<file path="config.mk">
export PLATFORM = ihp-sg13g2
export DESIGN_NAME = jtag_user_sched
export DESIGN_NICKNAME = d
export VERILOG_FILES = /design/src/rtl/jtag_user_pkg.sv /design/src/rtl/jtag_user_timeout.sv /design/src/rtl/jtag_user_sched.sv
export SDC_FILE = /design/constraint.sdc
export NUM_CORES = 1
export LEC_CHECK = 0
export BUFFER_PORTS_ARGS = -buffer_cell sg13g2_buf_4
export CORE_MARGIN = 20
export CORE_UTILIZATION = 52
export DETAILED_ROUTE_END_ITERATION = 8
export PLACE_DENSITY = 0.86
export RECOVER_POWER = 100
export SYNTH_ARGS = -nofsm -noshare
export SYNTH_HDL_FRONTEND = slang
export SYNTH_SLANG_ARGS = --single-unit
</file>
<file path="constraint.sdc">
create_clock -name tck -period 1.95 [get_ports tck]
set_input_delay 0.2925 -clock tck [delete_from_list [all_inputs] [get_ports tck]]
set_output_delay 0.2925 -clock tck [all_outputs]
set_load 0.01 [all_outputs]
</file>
<file path="src/rtl/jtag_user_pkg.sv">
// jtag_user_pkg: shared types and field layout for the jtaglet
// user-DR command scheduler and its channel bridges.
package jtag_user_pkg;

    typedef enum logic [1:0] {
        CMD_NOP    = 2'b00,
        CMD_WRITE  = 2'b01,
        CMD_READ   = 2'b10,
        CMD_STATUS = 2'b11
    } cmd_e;

    typedef enum logic [1:0] {
        ST_IDLE,
        ST_WR_WAIT,
        ST_RD_WAIT,
        ST_DONE
    } state_e;

    localparam int STS_BADCH   = 0;
    localparam int STS_OVERRUN = 1;
    localparam int STS_TIMEOUT = 2;

    localparam int CMD_MSB   = 31;
    localparam int CH_LSB    = 28;
    localparam int PAYLOAD_W = 28;

    localparam logic [1:0]  TAG_WR_ACK  = 2'b01;
    localparam logic [1:0]  TAG_RD_DATA = 2'b10;
    localparam logic [1:0]  TAG_TIMEOUT = 2'b11;
    localparam logic [15:0] TAG_BADCH   = 16'hBAD0;

    function automatic logic [31:0] resp_word(
        input logic [1:0]           tag,
        input logic [1:0]           ch,
        input logic [PAYLOAD_W-1:0] body
    );
        return {tag, ch, body};
    endfunction

endpackage

</file>
<file path="src/rtl/jtag_user_timeout.sv">
// jtag_user_timeout: loadable down-counter; expire is high on the
// last counted cycle so the owner can abort on that edge.
module jtag_user_timeout #(
    parameter int W = 8
) (
    input  logic         clk,
    input  logic         rst_n,
    input  logic         clear,
    input  logic         load,
    input  logic [W-1:0] load_val,
    input  logic         run,
    output logic         expire
);

    logic [W-1:0] count;

    // Clear wins over load; count down only while running and non-zero
    always_ff @(posedge clk) begin
        if (!rst_n) begin
            count <= '0;
        end else if (clear) begin
            count <= '0;
        end else if (load) begin
            count <= load_val;
        end else if (run && count != '0) begin
            count <= count - W'(1);
        end
    end

    assign expire = (count == W'(1));

endmodule

</file>
<file path="src/rtl/jtag_user_sched.sv">
// jtag_user_sched: decodes user-DR words into channel write/read
// requests on tck and returns ack, data or status on next capture.
module jtag_user_sched
    import jtag_user_pkg::*;
#(
    parameter int          G_NUM_CH     = 4,
    parameter int          G_TIMEOUT    = 255,
    parameter logic [31:0] G_RESET_WORD = 32'hE6712945
) (
    input  logic                     tck,
    input  logic                     trst,
    input  logic                     user_op,
    input  logic [31:0]              user_wdata,
    output logic [31:0]              user_rdata,
    output logic                     user_op_ready,
    output logic [G_NUM_CH-1:0]      ch_wr_valid,
    output logic [27:0]              ch_wr_data,
    input  logic [G_NUM_CH-1:0]      ch_wr_ready,
    output logic [G_NUM_CH-1:0]      ch_rd_req,
    input  logic [G_NUM_CH-1:0]      ch_rd_valid,
    input  logic [28*G_NUM_CH-1:0]   ch_rd_data
);

    state_e                 state;
    logic [1:0]             cur_ch;
    logic [7:0]             status;
    logic [7:0]             status_nxt;

    cmd_e                   cmd;
    logic [1:0]             cmd_ch;
    logic [PAYLOAD_W-1:0]   payload;
    logic                   bad_ch;
    logic                   is_xfer;
    logic [G_NUM_CH-1:0]    cmd_sel;

    logic                   hs_wr;
    logic                   hs_rd;
    logic                   hs;
    logic [PAYLOAD_W-1:0]   rd_word;
    logic                   in_wait;
    logic                   accept;

    logic                   tmo_load;
    logic                   tmo_clear;
    logic                   tmo_expire;

    // Field decode and selection of the active channel's handshake
    always_comb begin
        cmd     = cmd_e'(user_wdata[CMD_MSB -: 2]);
        cmd_ch  = user_wdata[CH_LSB +: 2];
        payload = user_wdata[PAYLOAD_W-1:0];
        bad_ch  = ({1'b0, cmd_ch} >= 3'(G_NUM_CH));
        is_xfer = (cmd == CMD_WRITE) || (cmd == CMD_READ);
        cmd_sel = '0;
        hs_wr   = 1'b0;
        hs_rd   = 1'b0;
        rd_word = '0;
        for (int c = 0; c < G_NUM_CH; c++) begin
            if (cmd_ch == 2'(c)) begin
                cmd_sel[c] = 1'b1;
            end
            if (cur_ch == 2'(c)) begin
                hs_wr   = ch_wr_ready[c];
                hs_rd   = ch_rd_valid[c];
                rd_word = ch_rd_data[28*c +: 28];
            end
        end
    end

    assign in_wait   = (state == ST_WR_WAIT) || (state == ST_RD_WAIT);
    assign hs        = (state == ST_WR_WAIT) ? hs_wr : hs_rd;
    assign accept    = user_op && (state == ST_IDLE);
    assign tmo_load  = accept && is_xfer && !bad_ch;
    assign tmo_clear = in_wait && (hs || tmo_expire);

    // Sticky status: a STATUS read clears, same-edge errors survive
    always_comb begin
        status_nxt = status;
        if (accept && cmd == CMD_STATUS) begin
            status_nxt = '0;
        end
        if (accept && is_xfer && bad_ch) begin
            status_nxt[STS_BADCH] = 1'b1;
        end
        if (user_op && !user_op_ready) begin
            status_nxt[STS_OVERRUN] = 1'b1;
        end
        if (in_wait && !hs && tmo_expire) begin
            status_nxt[STS_TIMEOUT] = 1'b1;
        end
    end

    jtag_user_timeout #(
        .W(8)
    ) u_timeout (
        .clk      (tck),
        .rst_n    (trst),
        .clear    (tmo_clear),
        .load     (tmo_load),
        .load_val (8'(G_TIMEOUT)),
        .run      (in_wait),
        .expire   (tmo_expire)
    );

    // Scheduler FSM with registered channel requests and response word
    always_ff @(posedge tck) begin
        if (!trst) begin
            state         <= ST_IDLE;
            cur_ch        <= '0;
            status        <= '0;
            user_rdata    <= G_RESET_WORD;
            user_op_ready <= 1'b1;
            ch_wr_valid   <= '0;
            ch_wr_data    <= '0;
            ch_rd_req     <= '0;
        end else begin
            status <= status_nxt;
            unique case (state)
                ST_IDLE: begin
                    if (user_op) begin
                        unique case (cmd)
                            CMD_NOP: begin
                            end
                            CMD_STATUS: begin
                                user_rdata <= {status, 8'h00, 14'h0,
                                               2'(G_NUM_CH-1)};
                            end
                            default: begin
                                if (bad_ch) begin
                                    user_rdata <= {TAG_BADCH, 14'h0, cmd_ch};
                                end else begin
                                    cur_ch        <= cmd_ch;
                                    user_op_ready <= 1'b0;
                                    if (cmd == CMD_WRITE) begin
                                        ch_wr_valid <= cmd_sel;
                                        ch_wr_data  <= payload;
                                        state       <= ST_WR_WAIT;
                                    end else begin
                                        ch_rd_req <= cmd_sel;
                                        state     <= ST_RD_WAIT;
                                    end
                                end
                            end
                        endcase
                    end
                end
                ST_WR_WAIT: begin
                    if (hs_wr) begin
                        ch_wr_valid <= '0;
                        user_rdata  <= resp_word(TAG_WR_ACK, cur_ch, '0);
                        state       <= ST_DONE;
                    end else if (tmo_expire) begin
                        ch_wr_valid <= '0;
                        user_rdata  <= resp_word(TAG_TIMEOUT, cur_ch, '0);
                        state       <= ST_DONE;
                    end
                end
                ST_RD_WAIT: begin
                    if (hs_rd) begin
                        ch_rd_req  <= '0;
                        user_rdata <= resp_word(TAG_RD_DATA, cur_ch, rd_word);
                        state      <= ST_DONE;
                    end else if (tmo_expire) begin
                        ch_rd_req  <= '0;
                        user_rdata <= resp_word(TAG_TIMEOUT, cur_ch, '0);
                        state      <= ST_DONE;
                    end
                end
                ST_DONE: begin
                    user_op_ready <= 1'b1;
                    state         <= ST_IDLE;
                end
                default: begin
                    state <= ST_IDLE;
                end
            endcase
        end
    end

endmodule

</file>
==> metrics.txt, run 1 <==
# TYPE chip_impl_metric gauge
chip_impl_metric{name="holdPathStages",unit=""} 3
chip_impl_metric{name="rr_worst_depth",unit=""} 6
chip_impl_metric{name="postRouteAntennaNets",unit=""} 0
chip_impl_info{name="critical_path.endpoint_type",value="flip-flop"} 1
chip_impl_metric{name="track_usage",unit="%"} 11.22
chip_impl_metric{name="number_of_setup_violations_in_the_final_report",unit=""} 0
chip_impl_metric{name="synth_xor_area_share",unit="%"} 0.8696
chip_impl_metric{name="maxClockFrequency",unit="MHz"} 568.9
chip_impl_metric{name="insertion_delay",unit="ns"} 0.33
chip_impl_metric{name="avgRoutedWirePerCell",unit="microns"} 29.63
chip_impl_metric{name="max-vdd-ir-drop",unit="mV"} 9.358
chip_impl_info{name="largest_family_of_logic_cells_by_synthesized_area",value="simple AND/OR/NAND/NOR gates"} 1
chip_impl_metric{name="die_area",unit="sq mm"} 0.02779
chip_impl_metric{name="wirelength",unit="microns"} 23440
chip_impl_metric{name="grt_first_pass_wirelength",unit="microns"} 34730
chip_impl_info{name="cp-start-kind",value="flip-flop"} 1
chip_impl_info{name="grt_setup_unrepaired",value="no"} 1
chip_impl_info{name="crit_path_top_delay_cell",value="buf_1"} 1
chip_impl_metric{name="power.total",unit="mW"} 4.348
chip_impl_metric{name="cts_max_level",unit=""} 4
chip_impl_metric{name="die_width",unit="microns"} 166.7
chip_impl_metric{name="synth_compound_area_share",unit="%"} 12.52
chip_impl_metric{name="via_per_inst",unit=""} 5.595
chip_impl_info{name="synth_ff_type",value="dfrbpq_1"} 1
chip_impl_metric{name="timing_max_transition_violations_final",unit=""} 0
chip_impl_metric{name="clk_pin_slew_worst_paths",unit="ns"} 0.03
chip_impl_metric{name="yosys_warnings",unit=""} 1
chip_impl_metric{name="number_of_search_and_repair_iterations_in_the_first_detailed_routing_pass",unit=""} 4
chip_impl_info{name="critPathMostFrequentCell",value="buf_1"} 1
chip_impl_metric{name="finalCritPeriodShare",unit="%"} 90.14
chip_impl_metric{name="postSynthCellCount",unit=""} 456
chip_impl_metric{name="cts.repair.resized",unit=""} 0
chip_impl_metric{name="cts-buffers-inserted",unit=""} 17
chip_impl_info{name="cpLargestDelayFamily",value="buffers and inverters"} 1
chip_impl_metric{name="metal3_wirelength",unit="microns"} 7975
chip_impl_metric{name="placedInstanceArea",unit="sq mm"} 0.01200
chip_impl_metric{name="grt_overflow_total",unit=""} 0
chip_impl_metric{name="gp_routability_congestion",unit=""} 0.6035
chip_impl_metric{name="syn2layout_area_growth",unit="%"} 43.83
chip_impl_metric{name="synth.cell_area",unit="sq mm"} 0.008346
chip_impl_info{name="hold-path-endpoint",value="ch_wr_data[8]$_SDFFE_PN0P_"} 1
chip_impl_metric{name="synth.mux.area_fraction",unit="%"} 14.78
chip_impl_metric{name="boundaryPins",unit=""} 224
chip_impl_metric{name="postCtsSetupBuffers",unit=""} 0
chip_impl_metric{name="cp_slowest_stage_delay",unit="ns"} 0.35
chip_impl_metric{name="diodes",unit=""} 0
chip_impl_metric{name="portBuffers",unit=""} 223
chip_impl_metric{name="synth.ff_latch_count",unit=""} 83
chip_impl_metric{name="core-area",unit="sq mm"} 0.01527
chip_impl_metric{name="first_global_vias",unit=""} 4487
chip_impl_metric{name="post_cts_hold_buffer_count",unit=""} 0
chip_impl_metric{name="detailroute.via_count",unit=""} 4426
chip_impl_metric{name="nWellTaps",unit=""} 0
chip_impl_metric{name="setup.reg_to_reg.worst_slack",unit="ns"} 0.19
chip_impl_info{name="crit_reg_reg_startpoint",value="cur_ch[1]$_SDFFE_PN0P_"} 1
chip_impl_metric{name="critPathRequiredTime",unit="ns"} 2.17
chip_impl_metric{name="syn-mean-instance-area",unit="sq um"} 18.30
chip_impl_metric{name="metal4WireLength",unit="microns"} 869
chip_impl_metric{name="final_cell_count_no_fill",unit=""} 791
chip_impl_info{name="violated_checks",value="max-fanout violations"} 1
chip_impl_metric{name="post_synth_num_cell_types",unit=""} 35
chip_impl_metric{name="effective_utilization_at_floorplan",unit="%"} 54.66
chip_impl_metric{name="final_cell_area",unit="sq mm"} 0.01200
chip_impl_metric{name="grt_start_max_net_pins",unit=""} 17
chip_impl_metric{name="timing_hold_violations_final",unit=""} 0
chip_impl_info{name="startpoint_of_the_most_critical_setup_path",value="cur_ch[1]$_SDFFE_PN0P_"} 1
chip_impl_metric{name="post_synth_and_or_nand_nor_area_fraction",unit="%"} 16.35
chip_impl_metric{name="maximum_root_to_sink_buffer_count",unit=""} 2
chip_impl_metric{name="drv_cap",unit=""} 0
chip_impl_metric{name="clk_sink_count",unit=""} 83
chip_impl_metric{name="detail_route.iter0.violations",unit=""} 182
chip_impl_metric{name="core_rows",unit=""} 32
chip_impl_metric{name="die-height",unit="microns"} 166.7
chip_impl_info{name="cts_tree",value="done"} 1
chip_impl_metric{name="post_route_cells_drive_above_1_share",unit="%"} 22.00
chip_impl_info{name="status",value="finished with violations"} 1
chip_impl_metric{name="post-route-min-period",unit="ns"} 1.758
chip_impl_metric{name="post-route-drc-count",unit=""} 0
chip_impl_metric{name="max_slew_margin",unit="%"} 83.33
chip_impl_info{name="cts_root_buf",value="buf_4"} 1
chip_impl_metric{name="metal2_routed_length",unit="microns"} 14590
chip_impl_metric{name="p_per_area",unit="mW/mm^2"} 362.2
chip_impl_info{name="reg2reg_to",value="user_rdata[6]$_SDFFE_PN1P_"} 1
chip_impl_metric{name="inst_count_dp",unit=""} 761
chip_impl_info{name="worstHoldPathType",value="in2reg"} 1
chip_impl_metric{name="totalNegativeSetupSlack",unit="ns"} 0
chip_impl_metric{name="worstMarginPinSlew",unit="ns"} 0.4181
chip_impl_metric{name="net_count_of_the_finished_layout",unit=""} 935
chip_impl_metric{name="seq_area_frac_synth",unit="%"} 48.72
chip_impl_metric{name="final.setup_skew",unit="ns"} 0.003641
chip_impl_metric{name="cp.arrival",unit="ns"} 1.97
chip_impl_info{name="worst_hold_startpoint",value="user_wdata[8]"} 1
chip_impl_metric{name="dp.final_hpwl",unit="microns"} 20250
chip_impl_metric{name="power.leakage",unit="nW"} 297.2
chip_impl_info{name="criticalPathCategory",value="reg2reg"} 1
chip_impl_metric{name="critical_path.max_fanout",unit=""} 8
chip_impl_metric{name="cp_num_buf_inv",unit=""} 3
chip_impl_metric{name="grt_antenna_before_repair",unit=""} 0
chip_impl_metric{name="drv_fanout",unit=""} 1
chip_impl_info{name="critical_path.cell_chain",value="buf_1 > buf_1 > buf_1 > mux4_1 > a21oi_1 > o21ai_1"} 1
## layout make-up
cell class / count / area (sq um)
fill: 635 / 3266
timing repair buffer: 261 / 3070
inverter: 18 / 97.98
multi-input combinational: 316 / 3705
clock inverter: 13 / 70.76
tie: 83 / 602.4
sequential: 83 / 4066
clock buffer: 17 / 391.9
## cell usage in the layout, fill, tap and decap left out, drive strengths merged, types with 2 or more instances in the layout
cell type and n:
a21o 2, a22oi 2, buf 270, a221oi 5, nand2b 4, tiehi 83, or4 3, dfrbpq 83
o21ai 43, dlygate4sd2 8, nor4 2, or2 5, xor2 2, nand4 5, nand3 9, nor2b 5
inv 31, mux2 5, mux4 30, xnor2 3, nand2 100, nor3 5, nor2 16, and2 7
a21oi 59
## registers in the layout, summed over array words and instances, names as in the netlist
name and flops:
status 2, ch_rd_req 4, u_timeout.count 8, user_rdata 32, ch_wr_data 28, user_op_ready 1, cur_ch 2, state 2
ch_wr_valid 4
## power breakdown
group	internal, mW	switching [mW]
sequential	2.45	0.0594
combinational	0.383	0.365
clock	0.638	0.452
## per-layer routing
layer | up-vias | track usage [%] | share of wire (%)
Metal1 | 2268 | - | -
Metal4 | 0 | 0.1451 | 3.7
Metal5 | - | 0 | 0
Metal3 | 132 | 13.87 | 34
Metal2 | 2026 | 33.23 | 62
## kinds of logic after synthesis
group,Yosys count
DFF,83
and+or+nand+nor,165
xor gates and xnor gates,5
other,1
buffers and inverters,56
AOI/OAI and AO/OA,111
muxes,35
## metrics by stage
| step | util, % | worst slack [ns] | hold WS, ns |
|---|---|---|---|
| CTS | 81.62 | 0.3216 | 0.1112 |
| floorplan | - | 0.7556 | 0.2739 |
| detailed placement | 78.59 | 0.3235 | 0.2889 |
| global route | 78.61 | 0.1125 | 0.09921 |
| finish | 78.61 | 0.1923 | 0.1263 |
| global placement | 78.59 | 0.3765 | 0.2848 |
## synthesized netlist by cell type, types with 2 or more instances
| cell type | count | area, sq um |
|---|---|---|
| buf_1 | 22 | 159.7 |
| nor2_1 | 14 | 101.6 |
| inv_1 | 18 | 97.98 |
| a21o_1 | 2 | 25.40 |
| or4_1 | 3 | 43.55 |
| nor3_2 | 2 | 32.66 |
| or2_1 | 5 | 45.36 |
| buf_4 | 7 | 101.6 |
| buf_8 | 3 | 70.76 |
| nand2b_1 | 4 | 36.29 |
| buf_16 | 2 | 90.72 |
| buf_2 | 4 | 36.29 |
| a21oi_1 | 59 | 535.2 |
| mux2_1 | 5 | 90.72 |
| nand3_1 | 9 | 81.65 |
| and2_1 | 7 | 63.50 |
| o21ai_1 | 43 | 390.1 |
| xor2_1 | 2 | 29.03 |
| a221oi_1 | 5 | 72.58 |
| nor2b_1 | 5 | 45.36 |
| dfrbpq_1 | 83 | 4066 |
| a22oi_1 | 2 | 21.70 |
| nand2_1 | 100 | 725.8 |
| xnor2_1 | 3 | 43.55 |
| mux4_1 | 30 | 1143 |
| nand4_1 | 5 | 54.43 |
| nor2_2 | 2 | 21.77 |
| nor3_1 | 3 | 27.22 |
## worst max-delay path by stage
stage	endpoint	slack, ns	depth (start not counted)
global route	user_rdata[6]$_SDFFE_PN1P_	0.11	6
detailed placement	user_rdata[6]$_SDFFE_PN1P_	0.32	6
global placement	user_rdata[6]$_SDFFE_PN1P_	0.38	6
floorplan	user_rdata[10]$_SDFFE_PN0P_	0.76	8
CTS	user_rdata[6]$_SDFFE_PN1P_	0.32	6
finish	user_rdata[6]$_SDFFE_PN1P_	0.19	6
## worst register-to-register path: cells and delay by family (launching register included)
family          cells  stage delay [ns]
buf+inv             3             0.95
mux                 1             0.30
flops               1             0.25
compound gates      2             0.13
Power figures use the tool's default switching activity.
==> inputs of run 2 (changes only) <==
--- a/config.mk
+++ b/config.mk
@@ -7,9 +7,9 @@
 export LEC_CHECK = 0
 export BUFFER_PORTS_ARGS = -buffer_cell sg13g2_buf_4
 export CORE_MARGIN = 20
-export CORE_UTILIZATION = 52
+export CORE_UTILIZATION = 49
 export DETAILED_ROUTE_END_ITERATION = 8
-export PLACE_DENSITY = 0.86
+export PLACE_DENSITY = 0.82
 export RECOVER_POWER = 100
 export SYNTH_ARGS = -nofsm -noshare
 export SYNTH_HDL_FRONTEND = slang
==> constraint.sdc (replaced) <==
create_clock -name tck -period 1.7 [get_ports tck]
set_input_delay 0.255 -clock tck [delete_from_list [all_inputs] [get_ports tck]]
set_output_delay 0.255 -clock tck [all_outputs]
set_load 0.01 [all_outputs]
==> run 2 against run 1 <==
Effect of this change: the run still ends with max-fanout violations unresolved; sequential power is 15% higher; clock power up 17%; global-route usage decreased by 0.90 points; register-to-register slack better by 0.02 ns; combinational power rose by 14%; via count fell by 1.6%; clock skew rose by 0.0018 ns; worst setup slack better by 0.024 ns; wire length shrank 4.3%; cell count increased by 0.13%; cell area grew 0.88%; sequential share of layout area is 0.29 points lower; critical endpoint is now ch_wr_data[24]$_SDFFE_PN0P_; largest cell class unchanged.
==> metrics.txt, run 2 (synthesized netlist as in run 1, its figures left out) <==
# TYPE chip_impl_metric gauge
chip_impl_info{name="status",value="finished with violations"} 1
chip_impl_info{name="violated_checks",value="max-fanout violations"} 1
chip_impl_metric{name="clk_sink_count",unit=""} 83
chip_impl_metric{name="max-vdd-ir-drop",unit="mV"} 12.71
chip_impl_metric{name="detailroute.via_count",unit=""} 4356
chip_impl_metric{name="cp.arrival",unit="ns"} 1.69
chip_impl_metric{name="grt_start_max_net_pins",unit=""} 17
chip_impl_metric{name="p_per_area",unit="mW/mm^2"} 412.7
chip_impl_metric{name="hold_ws",unit="ns"} 0.08186
chip_impl_metric{name="via_per_inst",unit=""} 5.500
chip_impl_metric{name="timing_hold_violations_final",unit=""} 0
chip_impl_metric{name="gp_routability_congestion",unit=""} 0.5364
chip_impl_metric{name="maximum_root_to_sink_buffer_count",unit=""} 2
chip_impl_metric{name="power.leakage",unit="nW"} 348.1
chip_impl_metric{name="placement.setup.worst_slack",unit="ns"} 0.1156
chip_impl_metric{name="nWellTaps",unit=""} 0
chip_impl_metric{name="insertion_delay",unit="ns"} 0.34
chip_impl_metric{name="die_area",unit="sq mm"} 0.02907
chip_impl_metric{name="postCtsSetupBuffers",unit=""} 0
chip_impl_metric{name="diodes",unit=""} 0
chip_impl_metric{name="portBuffers",unit=""} 223
chip_impl_metric{name="net_count_of_the_finished_layout",unit=""} 936
chip_impl_info{name="registers.top_by_ff_count",value="user_rdata"} 1
chip_impl_metric{name="internal_power",unit="mW"} 3.990
chip_impl_metric{name="sw_frac_of_total",unit="%"} 20.14
chip_impl_metric{name="power.total",unit="mW"} 4.997
chip_impl_metric{name="first_global_vias",unit=""} 4517
chip_impl_info{name="mostFrequentLayoutCells",value="buf_4 (155), nand2_1 (100), buf_1 (88)"} 1
chip_impl_info{name="cts_root_buf",value="buf_4"} 1
chip_impl_metric{name="worstMarginPinSlew",unit="ns"} 0.3821
chip_impl_info{name="grt_setup_unrepaired",value="no"} 1
chip_impl_metric{name="finalCritPeriodShare",unit="%"} 87.29
chip_impl_metric{name="effective_utilization_at_floorplan",unit="%"} 51.44
chip_impl_metric{name="boundaryPins",unit=""} 224
chip_impl_info{name="cpLargestDelayFamily",value="simple AND/OR/NAND/NOR gates"} 1
chip_impl_metric{name="critical_path.max_fanout",unit=""} 8
chip_impl_metric{name="grt_antenna_before_repair",unit=""} 0
chip_impl_metric{name="grt_first_pass_wirelength",unit="microns"} 33100
chip_impl_metric{name="maxClockFrequency",unit="MHz"} 673.8
chip_impl_metric{name="cts_max_level",unit=""} 4
chip_impl_metric{name="die_width",unit="microns"} 170.5
chip_impl_metric{name="worst_slack",unit="ns"} 0.2160
chip_impl_info{name="largestRegisters",value="user_rdata: 32 flops, ch_wr_data: 28 flops, u_timeout.count: 8 flops"} 1
chip_impl_metric{name="post_route_cells_drive_above_1_share",unit="%"} 22.47
chip_impl_metric{name="dp.final_hpwl",unit="microns"} 19250
chip_impl_metric{name="combinational_power_share",unit="%"} 17.0
chip_impl_info{name="mostFrequentLayoutCell",value="buf_4"} 1
chip_impl_metric{name="track_usage",unit="%"} 10.32
chip_impl_metric{name="postRouteAntennaNets",unit=""} 0
chip_impl_metric{name="drv_cap",unit=""} 0
chip_impl_info{name="crit_path_top_delay_cell",value="dfrbpq_1"} 1
chip_impl_metric{name="post-route-drc-count",unit=""} 0
chip_impl_metric{name="cp_slowest_stage_delay",unit="ns"} 0.24
chip_impl_metric{name="grt_overflow_total",unit=""} 0
chip_impl_metric{name="cp_num_buf_inv",unit=""} 3
chip_impl_metric{name="die-height",unit="microns"} 170.5
chip_impl_metric{name="number_of_search_and_repair_iterations_in_the_first_detailed_routing_pass",unit=""} 4
chip_impl_metric{name="totalNegativeSetupSlack",unit="ns"} 0
chip_impl_info{name="cts_tree",value="done"} 1
chip_impl_metric{name="syn2layout_area_growth",unit="%"} 45.09
chip_impl_metric{name="clk_pin_slew_worst_paths",unit="ns"} 0.03
chip_impl_metric{name="critPathRequiredTime",unit="ns"} 1.90
chip_impl_metric{name="detail_route.iter0.violations",unit=""} 168
chip_impl_metric{name="post-route-min-period",unit="ns"} 1.484
chip_impl_metric{name="power.clock.fraction",unit="%"} 25.4
chip_impl_info{name="critical_path.endpoint_type",value="flip-flop"} 1
chip_impl_metric{name="number_of_setup_violations_in_the_final_report",unit=""} 0
chip_impl_metric{name="power_switching",unit="mW"} 1.006
chip_impl_info{name="cp-start-kind",value="flip-flop"} 1
chip_impl_metric{name="wirelength",unit="microns"} 22430
chip_impl_metric{name="cts-buffers-inserted",unit=""} 17
chip_impl_metric{name="largest_register_ffs",unit=""} 32
chip_impl_metric{name="final.setup_skew",unit="ns"} 0.005442
chip_impl_metric{name="avgRoutedWirePerCell",unit="microns"} 28.32
chip_impl_metric{name="max_slew_margin",unit="%"} 84.76
chip_impl_metric{name="drv_fanout",unit=""} 1
chip_impl_metric{name="seqPwrFrac",unit="%"} 57.6
chip_impl_info{name="critical_path.cell_chain",value="nor2_2 > nand2_1 > nor2_2 > buf_1 > buf_8 > buf_1 > nand2_1 > a21oi_1"} 1
chip_impl_metric{name="timing_max_transition_violations_final",unit=""} 0
chip_impl_info{name="worstHoldPathType",value="in2reg"} 1
chip_impl_metric{name="core-area",unit="sq mm"} 0.01623
chip_impl_metric{name="core_rows",unit=""} 33
chip_impl_info{name="criticalPathCategory",value="reg2reg"} 1
run 2: per-stage QoR:
step / cell area, sq um / utilization (%) / std cells
after floorplan: 8941 / - / 538
after global placement: 12060 / 74.34 / 761
after detailed placement: 12070 / 74.38 / 762
after CTS: 12530 / 77.23 / 792
after global routing: 12110 / 74.63 / 792
final: 12110 / 74.63 / 792
run 2: worst register-to-register path: cells and delay by family (launching register included):
family	cells	stage delay [ns]
buffers and inverters	3	0.46
and+or+nand+nor	4	0.56
DFF	1	0.24
AOI/OAI and AO/OA	1	0.10
run 2: area by class of cell:
type | instances | area, sq um
fill | 714 | 4117
timing repair buffer | 262 | 3168
clock inverter | 13 | 70.76
sequential | 83 | 4066
inverter | 18 | 97.98
tie | 83 | 602.4
multi-input combinational | 316 | 3712
clock buffer | 17 | 391.9
run 2: metal layers:
metal   wire, microns  GRT usage (%)  share of wire (%)
Metal2          13760          30.24                 61
Metal3           7778          12.93                 35
Metal4            860         0.2844                3.8
Metal5             33              0               0.15
run 2: power groups by stage:
stage | Combinational (mW) | Clock [mW] | Sequential (mW)
floorplan | 0.518 | 0 | 2.91
global placement | 0.911 | 0 | 2.91
detailed placement | 0.933 | 0 | 2.91
CTS | 0.937 | 1.29 | 2.89
global route | 0.925 | 1.38 | 2.89
finish | 0.849 | 1.27 | 2.88
run 2: final timing paths:
kind	startpoint	endpoint	slack [ns]	depth (start not counted)
max	state[1]$_SDFFE_PN0P_	ch_wr_data[24]$_SDFFE_PN0P_	0.22	8
min	user_wdata[5]	ch_wr_data[5]$_SDFFE_PN0P_	0.08	3
max reg2reg	state[1]$_SDFFE_PN0P_	ch_wr_data[24]$_SDFFE_PN0P_	0.22	8
min reg2reg	user_rdata[7]$_SDFFE_PN0P_	user_rdata[7]$_SDFFE_PN0P_	0.29	2
run 2: timing repair:
item | CTS | global route
hold buffers | 0 | 0
setup endpoints to repair | 0 | 4
resized for setup | 0 | 1
